## config.mk

```make
export PLATFORM = asap7
export DESIGN_NAME = wb_stage
export DESIGN_NICKNAME = d
export VERILOG_FILES = /design/src/rtl/wb_stage.sv
export SDC_FILE = /design/constraint.sdc
export NUM_CORES = 2
export LEC_CHECK = 0
export BUFFER_PORTS_ARGS = -buffer_cell BUFx2_ASAP7_75t_R
export CAP_MARGIN = 20
export CORE_ASPECT_RATIO = 1.4
export CORE_MARGIN = 1
export CORE_UTILIZATION = 50
export CORNER = BC
export CTS_CLUSTER_DIAMETER = 25
export CTS_CLUSTER_SIZE = 16
export DETAILED_ROUTE_END_ITERATION = 16
export GPL_ROUTABILITY_DRIVEN = 0
export PLACE_DENSITY = 0.69
export SLEW_MARGIN = 20
export SYNTH_ARGS = -nofsm -noshare
export SYNTH_HDL_FRONTEND = slang
export SYNTH_SLANG_ARGS = --single-unit
```

## constraint.sdc

```tcl
# times in ps, capacitances in fF
create_clock -name clk -period 2850 [get_ports clk]
set_input_delay 0 -clock clk [delete_from_list [all_inputs] [get_ports clk]]
set_output_delay 0 -clock clk [all_outputs]
set_load 1 [all_outputs]
```

## src/rtl/wb_stage.sv

```systemverilog
`default_nettype none
// ============================================================================
// Module   : wb_stage
// Brief    : Writeback mux, 32x32 register file with write-before-read bypass,
//            and optional retired-instruction counter (macro WB_INSTRET_EN).
// Revision : 1.0
// ============================================================================
module wb_stage (
  input  logic        clk,
  input  logic        rst,
  input  logic        wdt_reset,
  input  logic        w_enW,
  input  logic [1:0]  WBSelW,
  input  logic [4:0]  RDW,
  input  logic [31:0] ALU_OpW,
  input  logic [31:0] memop,
  input  logic [31:0] PCW_4,
  input  logic [31:0] Instruction_WB,
  input  logic [4:0]  rs1_addr,
  input  logic [4:0]  rs2_addr,
  output logic [31:0] rs1_data,
  output logic [31:0] rs2_data,
  output logic [31:0] wb_data,
  output logic [63:0] instret
);

  localparam logic [1:0] c_SEL_ALU = 2'b00;
  localparam logic [1:0] c_SEL_MEM = 2'b01;
  localparam logic [1:0] c_SEL_PC4 = 2'b10;

  logic [31:0] regs_q [32];
  logic        w_wr_en;

  always_comb begin
    wb_data = 32'h0;
    case (WBSelW)
      c_SEL_ALU: wb_data = ALU_OpW;
      c_SEL_MEM: wb_data = memop;
      c_SEL_PC4: wb_data = PCW_4;
      default:   wb_data = 32'h0;
    endcase
  end

  assign w_wr_en = w_enW && (RDW != 5'd0);

  // Entry 0 is only ever cleared, so it stays constant zero.
  always_ff @(posedge clk or posedge rst) begin
    if (rst) begin
      for (int i = 0; i < 32; i++) begin
        regs_q[i] <= 32'h0;
      end
    end else if (w_wr_en) begin
      regs_q[RDW] <= wb_data;
    end
  end

  always_comb begin
    rs1_data = 32'h0;
    if (rs1_addr != 5'd0) begin
      rs1_data = (w_wr_en && (rs1_addr == RDW)) ? wb_data : regs_q[rs1_addr];
    end
  end

  always_comb begin
    rs2_data = 32'h0;
    if (rs2_addr != 5'd0) begin
      rs2_data = (w_wr_en && (rs2_addr == RDW)) ? wb_data : regs_q[rs2_addr];
    end
  end

`ifdef WB_INSTRET_EN
  logic [63:0] instret_q;
  logic [63:0] instret_d;

  always_comb begin
    instret_d = instret_q;
    if (wdt_reset) begin
      instret_d = 64'h0;
    end else if (Instruction_WB != 32'h0) begin
      instret_d = instret_q + 64'd1;
    end
  end

  always_ff @(posedge clk or posedge rst) begin
    if (rst) begin
      instret_q <= 64'h0;
    end else begin
      instret_q <= instret_d;
    end
  end

  assign instret = instret_q;
`else
  logic unused_cnt_inputs;
  assign unused_cnt_inputs = ^{wdt_reset, Instruction_WB};
  assign instret           = 64'h0;
`endif

endmodule
`default_nettype wire

```

==> flow_summary.toml <==
[run_status]
outcome = "finished, final reports clean"

[clock_tree]
cts.repair.resized = 0
cts_buffer_count = 71
clock_tree.root_cell = "BUFx16f_ASAP7_75t_R"
clock_pin_slew_on_the_worst_setup_and_hold_paths_ps = 15
cts_tree = "built"
htree_num_levels = 3
clk-insertion-delay-late_ps = 76
cts.sink_count = 992
clock_path_buffers = 3

[timing]
max_slew.worst_pin.slew_ps = 318
maxSlewHeadroom_pct = 0.624
finalHoldViolations = 0
period_minus_slack_ps = 610
peak_freq_ghz = 1.64
finalClockSkew_ps = 0
final_slew_viol_count = 0
rsz0062_at_grt = "false"
post-route-worst-setup-slack_ps = 2240
final.period_utilization_pct = 21.4
timing.final.setup_violations = 0
setup-tns-final_ps = 0

[placement]
placed_cells = 8351
pre_cts_ws_ps = 2363
dp_hpwl_um = 18300
post_dp_cell_area_um2 = 979
portBuffers = 211

[setup_path]
capturing_element_of_the_worst_setup_path = "rs1_data[28]"
crit_path_start = "rs1_addr[0]"
path_class = "input port to output pin"
worstReg2RegStart = "regs_q[261]"
timing.rr.end = "regs_q[261]"
ff2ff_path_depth = 5
timing.critical_path.to_type = "output pin"
worst_setup_path_start_kind = "input port"
critPathRequiredTime_ps = 2850
worst-endpoint-arrival_ps = 610
cp_max_fo = 61
reg2reg_slack_ps = 2731

[die]
row_count = 190
dieArea_mm2 = 0.00208
io_pins = 309
core_box_area_mm2 = 0.00189
die_width_um = 38.8
floorplan.initialDensity_pct = 50.3
die-height_um = 53.6

[power_and_ir_drop]
irDropWorstVdd_v = 0.000892
power_leakage_nw = 537
power.density_mw_per_mm2 = 1930

[final_layout]
diodes = 0
final_area_mm2 = 0.00102
final_nets = 8163
most_flops_register = "regs_q"
drive_gt1_share_pct = 34.4
layout_common_cells = "1436 x NAND2x1_ASAP7_75t_R, 1167 x OA21x2_ASAP7_75t_R, 992 x DFFASRHQNx1_ASAP7_75t_R, 992 x TIEHIx1_ASAP7_75t_R, 784 x OA211x2_ASAP7_75t_R"
largest_registers = "regs_q: 992 flops"
layout.cells.non_filler = 8495
layout_commonest_cell = "NAND2x1_ASAP7_75t_R"
synthToLayoutAreaGrowth_pct = 7.16
post-route-util_pct = 53.9
flip_flop_count_of_the_largest_register_all_copies_and_words_added = 992

[global_routing]
grt_overflow_total = 0
grt_pass1_vias = 65200
grt_use_total_pct = 17.8
grt_max_degree = 129
grt_first_pass_wirelength_um = 44000

[synthesis]
synth_comb_area_leader = "compound AO/OA/AOI/OAI gates"
synthAdderAreaFrac_pct = 0
post_syn_area_um2 = 949
synth_area_per_cell_um2 = 0.130
ys_warn_count = 1
synth_xor_xnor_area_share_pct = 0.169
synth_compound_gate_area_share_pct = 32.5
synth-async-reset-ratio_pct = 100
synthSimpleGateAreaFrac_pct = 18.6
yosysUniqueCellTypes = 39
synthesis.instances = 7283
yosysSeqAreaShare_pct = 39.6
ys_dominant_reg_cell = "DFFASRHQNx1_ASAP7_75t_R"
ys_ff_latch = 992

[routing]
routed_wire_length_per_instance_um = 3.76
post_drt_via_cell_ratio = 9.18
dr_total_vias = 78000
drtPass1Iterations = 5
drt_iter0_drc = 2393
drt_wl_total_um = 32000
ant_nets = 0
drc = 0

[hold_path]
worst_hold_path_type = "input port to flop"

[run]
max-cap-violations = 0
-- synthesized netlist by cell type, types with 10 or more instances --
library cell,number,area [um^2]
OR5x1_ASAP7_75t_R,17,1.98
AO221x1_ASAP7_75t_R,50,7.29
BUFx2_ASAP7_75t_R,735,53.6
OR2x2_ASAP7_75t_R,86,7.52
DFFASRHQNx1_ASAP7_75t_R,992,376
BUFx3_ASAP7_75t_R,55,4.81
INVx1_ASAP7_75t_R,555,24.3
BUFx6f_ASAP7_75t_R,13,1.90
OA211x2_ASAP7_75t_R,784,91.4
AO22x1_ASAP7_75t_R,39,5.12
NOR2x1_ASAP7_75t_R,57,4.99
AND2x2_ASAP7_75t_R,153,13.4
OA21x2_ASAP7_75t_R,1167,119
AO21x1_ASAP7_75t_R,676,59.1
NAND2x1_ASAP7_75t_R,1449,127
XNOR2x2_ASAP7_75t_R,10,1.60
OAI21x1_ASAP7_75t_R,57,6.65
AO32x1_ASAP7_75t_R,59,6.88
AOI21x1_ASAP7_75t_R,20,2.33
AND3x1_ASAP7_75t_R,39,3.41
OR3x1_ASAP7_75t_R,104,9.10
AO31x2_ASAP7_75t_R,21,4.90
OR4x1_ASAP7_75t_R,89,9.08
AOI211x1_ASAP7_75t_R,18,3.15
-- cell type report --
type	count	area, um^2
Fill cell	9893	869
Multi-Input combinational cell	4921	489
Sequential cell	992	376
Tie cell	1056	46.2
Timing Repair Buffer	414	35.8
Clock buffer	75	31.8
Inverter	558	24.6
Tap cell	476	13.9
Clock inverter	3	0.437
-- layer usage --
layer | wire (um) | global-route usage (%) | vias up | share of wire, %
M5 | 1180 | 4.16 | 43 | 3.7
M1 | - | - | 25300 | -
M2 | 9050 | 37.5 | 44100 | 28
M6 | 85 | 0.336 | 0 | 0.27
M4 | 5530 | 6.61 | 744 | 17
M3 | 16100 | 38.2 | 7854 | 50
M7 | 0 | 0 | - | 0
-- worst max-delay path, stage by stage --
cell,delay (ps)
BUFx6f_ASAP7_75t_R,17
INVx4_ASAP7_75t_R,41
BUFx16f_ASAP7_75t_R,32
BUFx3_ASAP7_75t_R,54
BUFx3_ASAP7_75t_R,73
AND2x4_ASAP7_75t_R,57
AO21x1_ASAP7_75t_R,24
OA211x2_ASAP7_75t_R,22
OR5x1_ASAP7_75t_R,28
AO32x1_ASAP7_75t_R,40
BUFx2_ASAP7_75t_R,24
-- worst min path at each step --
stage                       end  slack, ps  cells past startpoint  startpoint
CTS                 regs_q[638]        0.2                      5   PCW_4[30]
detailed placement  regs_q[510]         30                      2         rst
global placement    regs_q[394]         32                      2         rst
floorplan           regs_q[956]         28                      2   PCW_4[28]
global route        regs_q[935]          8                      5      RDW[2]
finish              regs_q[767]         11                      6      RDW[0]
-- repair_timing --
| item | in CTS | in global routing |
|---|---|---|
| hold buffers | 57 | 0 |
| endpoints found under the hold margin | 563 | 0 |
| setup buffers | 0 | 0 |
-- power by group --
group,switching [mW],total [mW],internal (mW)
sequential,0.117,0.781,0.663
clock,0.200,0.538,0.338
combinational,0.287,0.648,0.361
total,0.604,1.97,1.36
-- cells by family (layout without fill, tap and decap cells) --
| logic type | Yosys count | in the layout |
|---|---|---|
| DFF | 992 | 992 |
| other | 2 | 1056 |
| AOI/OAI and AO/OA | 2911 | 2911 |
| xor gates and xnor gates | 10 | 10 |
| and+or+nand+nor | 2000 | 2000 |
| buffers and inverters | 1368 | 1050 |
-- per-stage QoR --
stage	power, mW	hold WS [ps]
2_1_floorplan	1.40	28.2
3_3_place_gp	1.41	31.6
4_1_cts	1.95	0.158
3_5_place_dp	1.42	29.7
5_1_grt	2.01	7.91
6_report	1.97	10.6
No activity file was read; power rests on OpenSTA's default activity.
